===== src/rtl/memory_stage_if.sv =====
// Memory-stage bundle: upstream execute-stage handoff, result return and data-memory port.
// The stage itself uses the slave view; the driver of stage inputs uses the master view.
interface memory_stage_if;
    logic        i_valid;
    logic        i_mem_read;
    logic        i_mem_write;
    logic [2:0]  i_funct3;
    logic [31:0] i_alu_result;
    logic [31:0] i_rs2_data;
    logic        o_busy;
    logic        o_valid;
    logic [31:0] o_result;
    logic        o_fault;
    logic        o_dmem_req;
    logic        o_dmem_we;
    logic [31:0] o_dmem_addr;
    logic [31:0] o_dmem_wdata;
    logic [3:0]  o_dmem_mask;
    logic        i_dmem_ready;
    logic        i_dmem_rvalid;
    logic [31:0] i_dmem_rdata;

    modport slave (
        input  i_valid, i_mem_read, i_mem_write, i_funct3, i_alu_result, i_rs2_data,
        input  i_dmem_ready, i_dmem_rvalid, i_dmem_rdata,
        output o_busy, o_valid, o_result, o_fault,
        output o_dmem_req, o_dmem_we, o_dmem_addr, o_dmem_wdata, o_dmem_mask
    );

    modport master (
        output i_valid, i_mem_read, i_mem_write, i_funct3, i_alu_result, i_rs2_data,
        output i_dmem_ready, i_dmem_rvalid, i_dmem_rdata,
        input  o_busy, o_valid, o_result, o_fault,
        input  o_dmem_req, o_dmem_we, o_dmem_addr, o_dmem_wdata, o_dmem_mask
    );
endinterface


===== src/rtl/memory_stage.sv =====
// Load/store stage: latches one execute-stage result, runs a single data-memory access,
// and returns the extended load data, the pass-through value, or a fault.
//
// state | meaning
// IDLE  | empty, sampling i_valid
// REQ   | dmem request held until i_dmem_ready
// WAIT  | load accepted, waiting for i_dmem_rvalid
// DONE  | o_valid pulse, i_valid ignored
module memory_stage (
    input  logic          i_clk,
    input  logic          i_rst_n,
    memory_stage_if.slave bus
);
    typedef enum logic [1:0] {IDLE, REQ, WAIT, DONE} state_t;

    state_t      state;
    state_t      state_nxt;
    logic        op_read;
    logic        op_write;
    logic [2:0]  f3_q;
    logic [31:0] addr_q;
    logic [31:0] rs2_q;
    logic [31:0] result_q;
    logic        fault_q;

    logic        in_mem_op;
    logic        in_fault;
    logic [31:0] load_ext;
    logic [3:0]  mask_w;
    logic [31:0] wdata_w;
    logic [15:0] half_sel;
    logic [7:0]  byte_sel;

    // Fault decode runs on the live inputs so the decision is made in the IDLE cycle.
    always_comb begin
        in_mem_op = bus.i_mem_read | bus.i_mem_write;
        in_fault  = 1'b0;
        if (in_mem_op) begin
            if (bus.i_mem_read && bus.i_mem_write)
                in_fault = 1'b1;
            if (bus.i_funct3 == 3'b011 || bus.i_funct3 == 3'b110 || bus.i_funct3 == 3'b111)
                in_fault = 1'b1;
            if (bus.i_funct3[1:0] == 2'b01 && bus.i_alu_result[0])
                in_fault = 1'b1;
            if (bus.i_funct3[1:0] == 2'b10 && bus.i_alu_result[1:0] != 2'b00)
                in_fault = 1'b1;
        end
    end

    always_comb begin
        byte_sel = bus.i_dmem_rdata[8*addr_q[1:0] +: 8];
        half_sel = addr_q[1] ? bus.i_dmem_rdata[31:16] : bus.i_dmem_rdata[15:0];
        case (f3_q)
            3'b000:  load_ext = {{24{byte_sel[7]}}, byte_sel};
            3'b001:  load_ext = {{16{half_sel[15]}}, half_sel};
            3'b100:  load_ext = {24'h0, byte_sel};
            3'b101:  load_ext = {16'h0, half_sel};
            default: load_ext = bus.i_dmem_rdata;
        endcase
    end

    always_comb begin
        case (f3_q[1:0])
            2'b00: begin
                mask_w  = 4'b0001 << addr_q[1:0];
                wdata_w = {4{rs2_q[7:0]}};
            end
            2'b01: begin
                mask_w  = addr_q[1] ? 4'b1100 : 4'b0011;
                wdata_w = {2{rs2_q[15:0]}};
            end
            default: begin
                mask_w  = 4'b1111;
                wdata_w = rs2_q;
            end
        endcase
    end

    always_comb begin
        state_nxt = state;
        case (state)
            IDLE: if (bus.i_valid) state_nxt = (in_fault || !in_mem_op) ? DONE : REQ;
            REQ:  if (bus.i_dmem_ready) state_nxt = op_write ? DONE : WAIT;
            WAIT: if (bus.i_dmem_rvalid) state_nxt = DONE;
            DONE: state_nxt = IDLE;
            default: state_nxt = IDLE;
        endcase
    end

    always_ff @(posedge i_clk) begin
        if (!i_rst_n) begin
            state    <= IDLE;
            op_read  <= 1'b0;
            op_write <= 1'b0;
            f3_q     <= 3'b000;
            addr_q   <= 32'h0;
            rs2_q    <= 32'h0;
            result_q <= 32'h0;
            fault_q  <= 1'b0;
        end else begin
            state <= state_nxt;
            case (state)
                IDLE: begin
                    if (bus.i_valid) begin
                        op_read  <= bus.i_mem_read;
                        op_write <= bus.i_mem_write;
                        f3_q     <= bus.i_funct3;
                        addr_q   <= bus.i_alu_result;
                        rs2_q    <= bus.i_rs2_data;
                        if (in_fault) begin
                            fault_q <= 1'b1;
                        end else if (!in_mem_op) begin
                            fault_q  <= 1'b0;
                            result_q <= bus.i_alu_result;
                        end
                    end
                end
                REQ: begin
                    if (bus.i_dmem_ready && op_write)
                        fault_q <= 1'b0;
                end
                // Only WAIT captures read data, so an rvalid in the acceptance cycle is dropped.
                WAIT: begin
                    if (bus.i_dmem_rvalid) begin
                        result_q <= load_ext;
                        fault_q  <= 1'b0;
                    end
                end
                default: ;
            endcase
        end
    end

    assign bus.o_busy       = (state != IDLE);
    assign bus.o_valid      = (state == DONE);
    assign bus.o_result     = result_q;
    assign bus.o_fault      = fault_q;
    assign bus.o_dmem_req   = (state == REQ);
    assign bus.o_dmem_we    = (state == REQ) && op_write;
    assign bus.o_dmem_addr  = {addr_q[31:2], 2'b00};
    assign bus.o_dmem_wdata = wdata_w;
    assign bus.o_dmem_mask  = (state == REQ) ? mask_w : 4'b0000;

    logic unused_ok;
    assign unused_ok = op_read;
endmodule


===== src/flat_wrapper.sv =====
// flat-port wrapper written by rule: the top's interface ports become plain ports
module memory_stage_flat 
  (i_clk, i_rst_n, bus_i_valid, bus_i_mem_read, bus_i_mem_write, bus_i_funct3, bus_i_alu_result, bus_i_rs2_data, bus_i_dmem_ready, bus_i_dmem_rvalid, bus_i_dmem_rdata, bus_o_busy, bus_o_valid, bus_o_result, bus_o_fault, bus_o_dmem_req, bus_o_dmem_we, bus_o_dmem_addr, bus_o_dmem_wdata, bus_o_dmem_mask);
  memory_stage_if bus_i ();
  input  logic i_clk;
  input  logic i_rst_n;
  input wire logic [$bits(bus_i.i_valid)-1:0] bus_i_valid;
  input wire logic [$bits(bus_i.i_mem_read)-1:0] bus_i_mem_read;
  input wire logic [$bits(bus_i.i_mem_write)-1:0] bus_i_mem_write;
  input wire logic [$bits(bus_i.i_funct3)-1:0] bus_i_funct3;
  input wire logic [$bits(bus_i.i_alu_result)-1:0] bus_i_alu_result;
  input wire logic [$bits(bus_i.i_rs2_data)-1:0] bus_i_rs2_data;
  input wire logic [$bits(bus_i.i_dmem_ready)-1:0] bus_i_dmem_ready;
  input wire logic [$bits(bus_i.i_dmem_rvalid)-1:0] bus_i_dmem_rvalid;
  input wire logic [$bits(bus_i.i_dmem_rdata)-1:0] bus_i_dmem_rdata;
  output wire logic [$bits(bus_i.o_busy)-1:0] bus_o_busy;
  output wire logic [$bits(bus_i.o_valid)-1:0] bus_o_valid;
  output wire logic [$bits(bus_i.o_result)-1:0] bus_o_result;
  output wire logic [$bits(bus_i.o_fault)-1:0] bus_o_fault;
  output wire logic [$bits(bus_i.o_dmem_req)-1:0] bus_o_dmem_req;
  output wire logic [$bits(bus_i.o_dmem_we)-1:0] bus_o_dmem_we;
  output wire logic [$bits(bus_i.o_dmem_addr)-1:0] bus_o_dmem_addr;
  output wire logic [$bits(bus_i.o_dmem_wdata)-1:0] bus_o_dmem_wdata;
  output wire logic [$bits(bus_i.o_dmem_mask)-1:0] bus_o_dmem_mask;
  assign bus_i.i_valid = bus_i_valid;
  assign bus_i.i_mem_read = bus_i_mem_read;
  assign bus_i.i_mem_write = bus_i_mem_write;
  assign bus_i.i_funct3 = bus_i_funct3;
  assign bus_i.i_alu_result = bus_i_alu_result;
  assign bus_i.i_rs2_data = bus_i_rs2_data;
  assign bus_i.i_dmem_ready = bus_i_dmem_ready;
  assign bus_i.i_dmem_rvalid = bus_i_dmem_rvalid;
  assign bus_i.i_dmem_rdata = bus_i_dmem_rdata;
  assign bus_o_busy = bus_i.o_busy;
  assign bus_o_valid = bus_i.o_valid;
  assign bus_o_result = bus_i.o_result;
  assign bus_o_fault = bus_i.o_fault;
  assign bus_o_dmem_req = bus_i.o_dmem_req;
  assign bus_o_dmem_we = bus_i.o_dmem_we;
  assign bus_o_dmem_addr = bus_i.o_dmem_addr;
  assign bus_o_dmem_wdata = bus_i.o_dmem_wdata;
  assign bus_o_dmem_mask = bus_i.o_dmem_mask;
  memory_stage u_core (.i_clk(i_clk), .i_rst_n(i_rst_n), .bus(bus_i));
endmodule

===== config.mk =====
export PLATFORM = asap7
export DESIGN_NAME = memory_stage_flat
export DESIGN_NICKNAME = d
export VERILOG_FILES = /design/src/rtl/memory_stage_if.sv /design/src/rtl/memory_stage.sv /design/src/flat_wrapper.sv
export SDC_FILE = /design/constraint.sdc
export NUM_CORES = 1
export LEC_CHECK = 0
export BUFFER_PORTS_ARGS = -buffer_cell BUFx4_ASAP7_75t_R
export CAP_MARGIN = 15
export CELL_PAD_IN_SITES_DETAIL_PLACEMENT = 1
export CELL_PAD_IN_SITES_GLOBAL_PLACEMENT = 1
export CORE_MARGIN = 1
export CORE_UTILIZATION = 35
export CORNER = WC
export CTS_BUF_LIST = BUFx2_ASAP7_75t_R BUFx4_ASAP7_75t_R BUFx8_ASAP7_75t_R
export DETAILED_ROUTE_END_ITERATION = 7
export MAX_ROUTING_LAYER = M5
export PLACE_DENSITY_LB_ADDON = 0.12
export SYNTH_ARGS = -nofsm -noshare
export SYNTH_HDL_FRONTEND = slang
export SYNTH_SLANG_ARGS = --single-unit

===== constraint.sdc =====
# times in ps, capacitances in fF
create_clock -name i_clk -period 520 [get_ports i_clk]
set_clock_uncertainty 5 [all_clocks]
set_input_delay 104 -clock i_clk [delete_from_list [all_inputs] [get_ports i_clk]]
set_output_delay 104 -clock i_clk [all_outputs]
set_load 2 [all_outputs]

=== Yosys cells after proc, flatten, opt, wreduce, memory -nomap -nowiden ===
Index checks and enable logic that the tools add are counted.
W data, S select, Z words.

* Register bits after elaboration: 103
* Bits in latches: 0
* RAM bits: 0
* Bits in read-only memories: 0
* Output and inout bits: 105
* Word-level logic and storage cells: 77
* Memories: 0

* Add/sub/neg operators: 0
* Multipliers: 0
* Div/mod/pow operators: 0
* Order comparisons: 0
* Equal/unequal tests: 19
* Shift-type cells: 2
* Multiplexer cells: 28
* Bitwise operators: 1
* Reductions and logical operators: 20

{| class="wikitable"
|+ Operator list
! cell !! number
|-
| $mux W32 || 4
|-
| $pmux W32 S2 || 2
|-
| $pmux W32 S4 || 1
|-
| $shiftx A32 B6 Y8 || 1
|-
| $mux W16 || 1
|-
| $eq A3 B3 Y1 const B || 4
|-
| $mux W1 || 11
|-
| $ne A2 B2 Y1 const B || 5
|-
| $reduce_and A5 Y1 || 2
|-
| $mux W2 || 4
|-
| $mux W4 || 2
|-
| $pmux W2 S4 || 1
|-
| $pmux W4 S2 || 1
|-
| $eq A2 B1 Y1 const B || 3
|-
| $eq A2 B2 Y1 const B || 3
|-
| $reduce_bool A2 Y1 || 3
|-
| $logic_and A1 B1 Y1 || 5
|-
| $logic_not A2 Y1 || 2
|-
| $shl A1 B2 Y4 const A || 1
|-
| $eq A3 B1 Y1 const B || 1
|-
| $eq A3 B2 Y1 const B || 1
|-
| $logic_not A3 Y1 || 1
|-
| $logic_or A1 B1 Y1 || 3
|-
| $ne A3 B3 Y1 const B || 1
|-
| other kinds (7) || 7
|}

=== Depth between registers and ports, before layout ===
Gate-level depths: netlist of run 1.

* Word-level depth: 11
* Gate-level depth with buffers: 8
* Depth with buffers taken out: 5

=== Worst setup path before layout of run 1 ===
OpenSTA, ideal clock, no wires.

* Path type: register to output
* Start: register u_core.state[1]
* End: output port bus_o_dmem_mask[1]
* Arrival: 334.1 ps
* Data required time: 411.0 ps
* Setup slack: 76.9 ps
* Stages on the path, launching flop included: 6
* Path buffers: 2
* Cells stage by stage: DFFHQNx1 -> INVx2 -> BUFx2 -> BUFx2 -> OR3x1 -> AOI21x1

* Longest elaborated chain between the ends: 2

{| class="wikitable"
|+ Ends and longest elaborated chain
! what !! line !! text
|-
| from (decl) || memory_stage.sv:16 || <nowiki>state_t state;</nowiki>
|-
| from (signal assigned) || memory_stage.sv:101 || <nowiki>state <= state_nxt;</nowiki>
|-
| $eq A2 B1 Y1 || memory_stage.sv:142 || <nowiki>assign bus.o_dmem_mask = (state == REQ) ? mask_w : 4'b0000;</nowiki>
|-
| $mux W4 || memory_stage.sv:142 ||
|-
| to (decl) || flat_wrapper.sv:24 || <nowiki>output wire logic [$bits(bus_i.o_dmem_mask)-1:0] bus_o_dmem_mask;</nowiki>
|}

No other way between the ends.

=== Worst setup path in the final report of run 1 ===
* Start: register u_core.f3_q[1]
* End: output port bus_o_dmem_wdata[15]

* Longest elaborated chain between the ends: 2
* Elaborated cells between the ends (all ways): 3

{| class="wikitable"
|+ Ends and longest elaborated chain
! what !! line !! text
|-
| from (decl) || memory_stage.sv:20 || <nowiki>logic [2:0] f3_q;</nowiki>
|-
| from (signal assigned) || memory_stage.sv:107 || <nowiki>f3_q <= bus.i_funct3;</nowiki>
|-
| $eq A2 B1 Y1 or $logic_not A2 Y1 (tied branches) || memory_stage.sv:63 || <nowiki>case (f3_q[1:0])</nowiki>
|-
| $pmux W32 S2 (*) || memory_stage.sv:63 ||
|-
| to (decl) || flat_wrapper.sv:23 || <nowiki>output wire logic [$bits(bus_i.o_dmem_wdata)-1:0] bus_o_dmem_wdata;</nowiki>
|}

Every way passes the cells marked *; elsewhere a longest branch is shown, timed or not.

==> impl_metrics.ini, run 1 <==
[placement]
portBuffers = 208
place_hpwl_mm = 2.07
placed_cells = 954
place_congestion = 0.663
pre_cts_ws_ps = 49.0

[setup_path]
reg2reg_depth = 6
crit_chain = BUFx3 -> NAND2x2 -> BUFx6f -> NAND2x1 -> OA21x2 -> BUFx4
path_depth = 6
critPathMaxFanout = 5
cp_top_family = buffers and inverters
slowest_stage = DFFHQNx2
setup.worst_path.end_class = primary output
cp.arrival_ps = 419
path_class = reg -> out
crit_required_ps = 411
cp_num_buf_inv = 3
cpPeakStageDelay_ps = 123
crit_path_start_kind = flip-flop

[pwr]
p_int_w = 0.000396
p_sw_share_pct = 33.1
pwr-share-comb_pct = 43.9
switchingPower_w = 0.000196
clkPwrFrac_pct = 17.6
peakVddDrop_v = 0.00156
cellLeakagePower_nw = 1440
p_seq_share_pct = 38.5
powerDensity_nw_per_um2 = 5590

[global_route]
grt_pass1_wl_mm = 4.04
grt_use_total_pct = 13.0
grt_max_degree = 71
grt_pass1_vias = 7172
grt_overflow = 0

[timing]
fmax_mhz = 1900
fin_setup_tns_ps = -40.1
finalWorstSetupSlack_ps = -7.53
hold_viol = 0
slew-limit-headroom_pct = 21.6
slew_viol_final = 0
setup_viol = 7
rsz0062_at_grt = yes
period_share_pct = 101
fin_crit_ps = 528
worstMarginPinSlew_ps = 251

[clock_network]
hold_buffers = 0
clk_pin_slew_ps = 48
clock-sinks = 103
cts_buffer_depth = 2
htreeDepth = 3
cts-buffers-inserted = 9
cts_tree = built
clk_latency_ps = 100
cts-root-buf = BUFx4

[logic_synthesis]
ys_top_cells_by_area = DFFHQNx1, BUFx2, OA211x2, AO21x1, INVx1
yosys.area.top_type = DFFHQNx1
mappedNetlistArea_um2 = 90.8
yosys.area.top_type_share_pct = 33.1
synth_compound_area_share_pct = 35.4
async_flop_share_pct = 0
synthTopCellsByCount = BUFx2, AO21x1, DFFHQNx1
synth.most_common_cell = BUFx2
synth_xor_area_share_pct = 0.177
synth.avg_cell_area_um2 = 0.113
synth_warnings = 1
syn_inst = 801
synth_fa_ha_area_share_pct = 0
ys_types = 31
synthSimpleGateAreaFrac_pct = 10.6
synth_comb_area_leader = compound AO/OA/AOI/OAI gates
synth-seq-cells = 103
seq_area_frac_synth_pct = 33.1
ys_dominant_reg_cell = DFFHQNx1

[min_path]
whs_path_depth = 3
hold_class = in -> reg

[route]
drtIter0Drc = 182
num_vias = 7276
routed_wl_mm = 2.74
wl_per_cell_um = 2.79
firstDrtPassIters = 4
vias_per_cell = 7.40
drtAntennaViolNets = 0
drc = 0

[outcome]
violations = negative setup slack
status = finished, violations left

[layout]
nFillCells = 1665
final_util_pct = 41.6
final_layout_size_suffix_gt1_share_pct = 48.8
fin_cells = 983
area_growth_pct = 17.0
fin_nets = 966
antenna_cells = 0

[floorplan]
row_count = 59
die_y_um = 18.1
die_area_um2 = 328
core_area_um2 = 255
ios = 211
die_x_um = 18.1
start_util_pct = 35.6

[flow_run]
drv_cap = 0
-- repair_timing --
action	in CTS	in global routing
endpoints found under the setup margin	20	22
setup buffers	8	3
cloned	2	0
pin swaps	10	1
gates resized for setup	25	8
-- state kept, by name (all words and copies together), names as in the netlist --
register             flops
u_core.bus.o_fault       1
u_core.rs2_q            32
u_core.f3_q              3
u_core.addr_q           32
u_core.state             2
u_core.bus.o_result     32
u_core.op_write          1
-- path summary, 6_finish.rpt --
path	startpoint	to	slack (ps)
worst min register to register	u_core.bus.o_result[21]	u_core.bus.o_result[21]	90
worst min-delay path	bus_i_dmem_ready	u_core.state[0]	42
worst max-delay path	u_core.f3_q[1]	bus_o_dmem_wdata[15]	-8
worst max register to register	u_core.f3_q[1]	u_core.bus.o_result[30]	46
-- tightest hold or removal path: stages --
cell and delay, ps:
BUFx4 29, OR3x1 26, AOI21x1 14
-- layout by cell type (no fill, tap or decap), types with 3 or more instances in the layout --
cell and n:
AO32x1 24, OA211x2 87, AOI21x1 3, OA22x2 6, INVx1 101, NOR2x1 7
OR3x1 10, BUFx4 204, AND3x1 17, BUFx4f 7, OR4x1 10, INVx2 3
OA21x2 30, NAND2x1 30, AO221x1 15, BUFx6f 10, OAI21x1 3, DFFHQNx1 100
AO211x2 7, AO21x1 115, BUFx2 21, AND2x2 25, DFFHQNx2 3, BUFx3 3
-- through the flow --
stage,power [W],hold WS (ps),cell area [um2]
floorplan,0.000433,90.6,90.9
global placement,0.000487,90.0,103
detailed placement,0.000489,89.8,103
CTS,0.000595,38.3,106
global route,0.000615,37.6,106
finish,0.000594,42.2,106
-- power groups by stage --
stage	clock network [W]	logic, W	registers [W]
detailed placement	0	0.000250	0.000239
CTS	0.000106	0.000260	0.000230
finish	0.000105	0.000261	0.000229
floorplan	0	0.000198	0.000235
global placement	0	0.000248	0.000239
global route	0.000111	0.000273	0.000230
-- area by class of cell --
class	instances	area, um2	area share, %
clock inverters	4	0.350	0.329
tie cells	2	0.0875	0.0823
well taps	118	3.44	3.24
clock buffers	12	1.34	1.26
multi-input cells	401	41.9	39.5
flip-flops and latches	103	30.1	28.3
inverters	105	4.67	4.39
repair buffers	238	24.4	22.9
-- layer usage --
metal,routed length [um],track usage [%],part of all wire (%)
M4,236,3.43,8.6
M5,154,3.87,5.6
M3,1260,19.2,46
M6,0,-,0
M7,0,-,0
M2,1090,22.2,40
-- logic make-up (layout without fill, tap and decap cells) --
kind of cell	count (synthesis)	in the layout
flops	103	103
buf+inv	296	359
simple gates	106	106
other cells	1	2
xor+xnor	1	1
compound gates	294	294
Power figures use the tool's default switching activity.
==> run 2: changes to the inputs <==
--- a/config.mk
+++ b/config.mk
@@ -6,11 +6,9 @@
 export NUM_CORES = 1
 export LEC_CHECK = 0
 export BUFFER_PORTS_ARGS = -buffer_cell BUFx4_ASAP7_75t_R
-export CAP_MARGIN = 15
-export CELL_PAD_IN_SITES_DETAIL_PLACEMENT = 1
-export CELL_PAD_IN_SITES_GLOBAL_PLACEMENT = 1
+export CAP_MARGIN = 0
 export CORE_MARGIN = 1
-export CORE_UTILIZATION = 35
+export CORE_UTILIZATION = 55
 export CORNER = WC
 export CTS_BUF_LIST = BUFx2_ASAP7_75t_R BUFx4_ASAP7_75t_R BUFx8_ASAP7_75t_R
 export DETAILED_ROUTE_END_ITERATION = 7
==> run 2 against run 1 <==
Against the previous run:
- the run still ends with negative setup slack unresolved
- cell area is 0.69% higher
- via count is 0.73% lower
- maximum frequency is 1.2% higher
- critical path type unchanged
- largest power group unchanged
==> impl_metrics.ini, run 2 (synthesis gave the netlist of run 1 again) <==
[outcome]
status = finished, violations left
violations = negative setup slack

[placement]
placed_cells = 930
place_congestion = 0.634
place_hpwl_mm = 1.73
portBuffers = 208
pre_cts_ws_ps = 55.7

[layout]
antenna_cells = 0
area_growth_pct = 17.8
most-common-layout-cells = BUFx4, AO21x1, INVx1, DFFHQNx1, OA211x2
mostFrequentLayoutCell = BUFx4
final_layout_size_suffix_gt1_share_pct = 50.2
fin_cells = 965
nFillCells = 918
fin_nets = 972

[clock_network]
cts_tree = built
cts-buffers-inserted = 9
clk_pin_slew_ps = 45
cts_buffer_depth = 2
clock-sinks = 103
htreeDepth = 3
clk_latency_ps = 98
hold_buffers = 0
cts-root-buf = BUFx4

[route]
vias_per_cell = 7.48
drtIter0Drc = 225
wl_per_cell_um = 2.43
drc = 0
firstDrtPassIters = 4
routed_wl_mm = 2.35
num_vias = 7223
drtAntennaViolNets = 0

[timing]
fin_crit_ps = 521
period_share_pct = 100
slew-limit-headroom_pct = 34.4
hold_viol = 0
fin_setup_tns_ps = -1.30
fmax_mhz = 1920
worstMarginPinSlew_ps = 210
finalWorstSetupSlack_ps = -1.30
setup_viol = 1
slew_viol_final = 0
rsz0062_at_grt = yes

[pwr]
finalPower_w = 0.000600
p_seq_share_pct = 38.3
clkPwrFrac_pct = 17.5
powerDensity_nw_per_um2 = 5600
switchingPower_w = 0.000193
peakVddDrop_v = 0.00190
pwr-share-comb_pct = 44.1
p_sw_share_pct = 32.2
p_int_w = 0.000405
cellLeakagePower_nw = 1470

[floorplan]
ios = 211
start_util_pct = 55.9
core_area_um2 = 162
die_y_um = 14.9
row_count = 47
die_area_um2 = 221
die_x_um = 14.9

[flow_run]
drv_cap = 0

[global_route]
grt_use_total_pct = 16.0
grt-busiest-layer = M2
grt_pass1_wl_mm = 3.51
grtUsagem4_pct = 4.27
grt_pass1_vias = 6756
grt_overflow = 0
use_m3_pct = 24.1
grt_max_degree = 78
grtUsagem2_pct = 27.4

[setup_path]
slowest_stage = DFFHQNx1
critPathMaxFanout = 8
crit_required_ps = 411
path_depth = 5
cp.arrival_ps = 412
cpPeakStageDelay_ps = 116
setup.worst_path.end_class = primary output
cp_num_buf_inv = 2
path_class = reg -> out
crit_path_start_kind = flip-flop
reg2reg_depth = 5
r2r_start = u_core.addr_q[1]
crit_chain = BUFx6f -> NAND2x1 -> OA211x2 -> AO21x1 -> BUFx4
crit_start = u_core.f3_q[0]
cp_top_family = flip-flops

[min_path]
min-delay-start = bus_i_dmem_ready
hold_class = in -> reg
whs_path_depth = 3
## run 2: routing by layer
layer / part of all wire (%) / wire, um
M7: 0 / 0
M6: 0 / 0
M4: 10 / 245
M2: 37 / 870
M5: 5.3 / 125
M3: 47 / 1110
## run 2: power by group through the flow
stage               combinational [W]  clock [W]  sequential, W
floorplan                    0.000198          0       0.000235
global placement             0.000243          0       0.000238
detailed placement           0.000245          0       0.000239
finish                       0.000265   0.000105       0.000230
global route                 0.000275   0.000110       0.000231
CTS                          0.000250   0.000105       0.000230
## run 2: path summary, 6_finish.rpt
check / endpoint / slack (ps)
worst max-delay path: bus_o_dmem_wdata[31] / -1
worst min-delay path: u_core.state[0] / 40
worst max register to register: u_core.bus.o_result[25] / 52
worst min register to register: u_core.bus.o_result[23] / 90
## run 2: per-stage QoR
stage,area (um2),util (%),hold WS (ps)
3_5_place_dp,102,62.9,90.0
3_3_place_gp,102,62.9,89.4
5_1_grt,107,65.9,33.3
6_report,107,65.9,40.3
4_1_cts,105,64.4,36.5
2_1_floorplan,90.9,-,90.6
## run 2: worst register-to-register path, stage delays in order, from the launching register on
cell	delay (ps)
DFFHQNx1	123
INVx2	61
AO21x1	56
OA211x2	95
OR4x1	79
AO32x1	47
## run 2: timing repair
action | in CTS | in global routing
endpoints found under the setup margin | 27 | 31
setup buffers | 8 | 9
pin swaps | 1 | 9
gates resized for setup | 1 | 51
cloned | 0 | 2
## run 2: layout make-up
class	count	area, um2	share of cell area (%)
inverters	105	4.68	4.37
clock inverters	4	0.335	0.313
repair buffers	244	25.3	23.6
tie cells	2	0.0875	0.0817
multi-input cells	401	42.4	39.6
well taps	94	2.74	2.56
clock buffers	12	1.44	1.35
flip-flops and latches	103	30.1	28.1
==> run 3: changes to the inputs <==
--- a/config.mk
+++ b/config.mk
@@ -5,10 +5,11 @@
 export SDC_FILE = /design/constraint.sdc
 export NUM_CORES = 1
 export LEC_CHECK = 0
+export ABC_AREA = 1
 export BUFFER_PORTS_ARGS = -buffer_cell BUFx4_ASAP7_75t_R
 export CAP_MARGIN = 0
 export CORE_MARGIN = 1
-export CORE_UTILIZATION = 55
+export CORE_UTILIZATION = 59
 export CORNER = WC
 export CTS_BUF_LIST = BUFx2_ASAP7_75t_R BUFx4_ASAP7_75t_R BUFx8_ASAP7_75t_R
 export DETAILED_ROUTE_END_ITERATION = 7
==> constraint.sdc (replaced) <==
# times in ps, capacitances in fF
create_clock -name i_clk -period 640 [get_ports i_clk]
set_clock_uncertainty 5 [all_clocks]
set_input_delay 128 -clock i_clk [delete_from_list [all_inputs] [get_ports i_clk]]
set_output_delay 128 -clock i_clk [all_outputs]
set_load 2 [all_outputs]
==> run 3 against run 2 <==
Against the previous run:
- the run now ends clean
- critical path type unchanged
- non-clock buffer count is 23 lower
- register-to-register slack better by 73 ps
- worst setup slack improved by 24 ps
- clock-buffer cell count grew 1
==> impl_metrics.ini, run 3 <==
[route]
drtAntennaViolNets = 0
firstDrtPassIters = 4
drtIter0Drc = 117
num_vias = 7369
routed_wl_mm = 2.18
vias_per_cell = 7.07
wl_per_cell_um = 2.09
drc = 0

[clock_network]
cts_tree = built
clk_latency_ps = 97
clk_pin_slew_ps = 44
cts-buffers-inserted = 9
clock-sinks = 103
hold_buffers = 0
htreeDepth = 3
cts-root-buf = BUFx4
cts_buffer_depth = 2

[logic_synthesis]
ys_top_cells_by_area = DFFHQNx1, BUFx2, OAI21x1, OA211x2, NAND2x1
syn_inst = 874
yosys.area.top_type = DFFHQNx1
async_flop_share_pct = 0
synth.most_common_cell = INVx1
ys_types = 32
mappedNetlistArea_um2 = 97.0
seq_area_frac_synth_pct = 31.0
synth_warnings = 1
synth-seq-cells = 103
yosys.area.top_type_share_pct = 31.0
synthTopCellsByCount = INVx1, BUFx2, DFFHQNx1
ys_dominant_reg_cell = DFFHQNx1
synth.avg_cell_area_um2 = 0.111

[pwr]
cellLeakagePower_nw = 1420
peakVddDrop_v = 0.00187
powerDensity_nw_per_um2 = 5560

[global_route]
grtUsagem2_pct = 28.5
grt_max_degree = 87
grtUsagem4_pct = 3.17
use_m3_pct = 22.2
grt_pass1_wl_mm = 3.48
grt_use_total_pct = 15.7
grt_overflow = 0
grt-busiest-layer = M2
grt_pass1_vias = 7011

[layout]
antenna_cells = 0
seq_area_um2 = 30.1
final_util_pct = 68.6
nFillCells = 911
multiInputGateArea_um2 = 46.5
area_growth_pct = 14.8
most-common-layout-cells = BUFx4, INVx1, DFFHQNx1
final_layout_size_suffix_gt1_share_pct = 35.9
mostFrequentLayoutCell = BUFx4
fin_nets = 1049

[placement]
place_hpwl_mm = 1.72
portBuffers = 208
place_congestion = 0.670
pre_cts_ws_ps = 112

[floorplan]
row_count = 47
start_util_pct = 59.7
die_x_um = 14.8
ios = 211
die_y_um = 14.8
die_area_um2 = 220
core_area_um2 = 162

[setup_path]
crit_path_start_kind = flip-flop
setup.worst_path.end_class = primary output
crit_required_ps = 507
cp.arrival_ps = 484
path_class = reg -> out
critPathMaxFanout = 9

[timing]
fin_crit_ps = 617
rsz0062_at_grt = no
slew-limit-headroom_pct = 22.3
hold_viol = 0
setup_viol = 0
worstMarginPinSlew_ps = 249
slew_viol_final = 0
fin_setup_tns_ps = 0
period_share_pct = 96.4
finalWorstSetupSlack_ps = 22.8
fmax_mhz = 1620

[min_path]
hold_class = reg -> reg

[flow_run]
drv_cap = 0

[outcome]
status = complete, no violations
-- run 3: cell types whose count changed in the layout (fill, tap and decap cells not counted), sizes merged, moves of 8 or more --
cell	delta
OA21	-19
AO21	-75
NAND2	+56
AND3	-8
OR4	-10
BUF	-22
AND2	-23
OR3	+23
NOR2	+25
OAI21	+73
INV	+62
AO32	-24
OA211	-18
AOI21	+35
-- run 3: repair_timing --
action                     CTS  global route
setup endpoints to repair    1            11
setup buffers                0             0
gates resized for setup      1             2
-- run 3: critical path: stages, from the launching register on --
cell,delay (ps)
DFFHQNx1,147
AND2x2,70
INVx1,54
OA211x2,70
BUFx4,44
-- run 3: layout make-up --
type                            instances  area share [%]
Timing Repair Buffer                  221            20.1
Sequential cell                       103            27.0
Multi-Input combinational cell        437            41.7
Clock inverter                          3           0.445
Tie cell                                2          0.0785
Clock buffer                           13            1.36
Tap cell                               94            2.46
Inverter                              169            6.83
-- run 3: path summary, 6_finish.rpt --
path | depth (start not counted) | endpoint | startpoint | slack [ps]
worst max-delay path | 4 | bus_o_dmem_mask[1] | u_core.f3_q[0] | 23
worst min-delay path | 3 | u_core.bus.o_fault | u_core.bus.o_fault | 91
worst max register to register | 7 | u_core.bus.o_result[15] | u_core.state[1] | 125
worst min register to register | 3 | u_core.bus.o_fault | u_core.bus.o_fault | 91
-- run 3: per-layer routing --
metal  vias to the layer above  routed length, um
M7                           -                  0
M6                           0                  0
M5                           0                146
M4                         151                211
M3                         551                976
M2                        3826                841
M1                        2841                  -
-- run 3: metrics by stage --
| step | total power (W) | cells | hold WS (ps) | area (um2) |
|---|---|---|---|---|
| 4_1_cts | 0.000620 | 1042 | 89.5 | 111 |
| 3_5_place_dp | 0.000540 | 1026 | 92.8 | 109 |
| 6_report | 0.000620 | 1042 | 90.6 | 111 |
| 5_1_grt | 0.000641 | 1042 | 88.7 | 111 |
| 2_1_floorplan | 0.000483 | 875 | 99.2 | 97.1 |
| 3_3_place_gp | 0.000536 | 1026 | 91.6 | 109 |
-- run 3: cells by family (layout without fill, tap and decap cells) --
logic type | after synthesis | after routing | share of synthesized area (%)
buffers and inverters | 333 | 406 | 21.1
AO/OA/AOI/OAI | 260 | 260 | 30.8
AND/OR/NAND/NOR | 177 | 177 | 17.1
flip-flops | 103 | 103 | 31.0
other | 1 | 2 | 0.0451
-- run 3: report_power, final --
part           internal (W)  total (W)  switching [W]  leakage [nW]
Combinational      0.000140   0.000315       0.000174          1110
Sequential         0.000203   0.000219      0.0000154           285
Clock             0.0000357  0.0000859      0.0000501          30.4
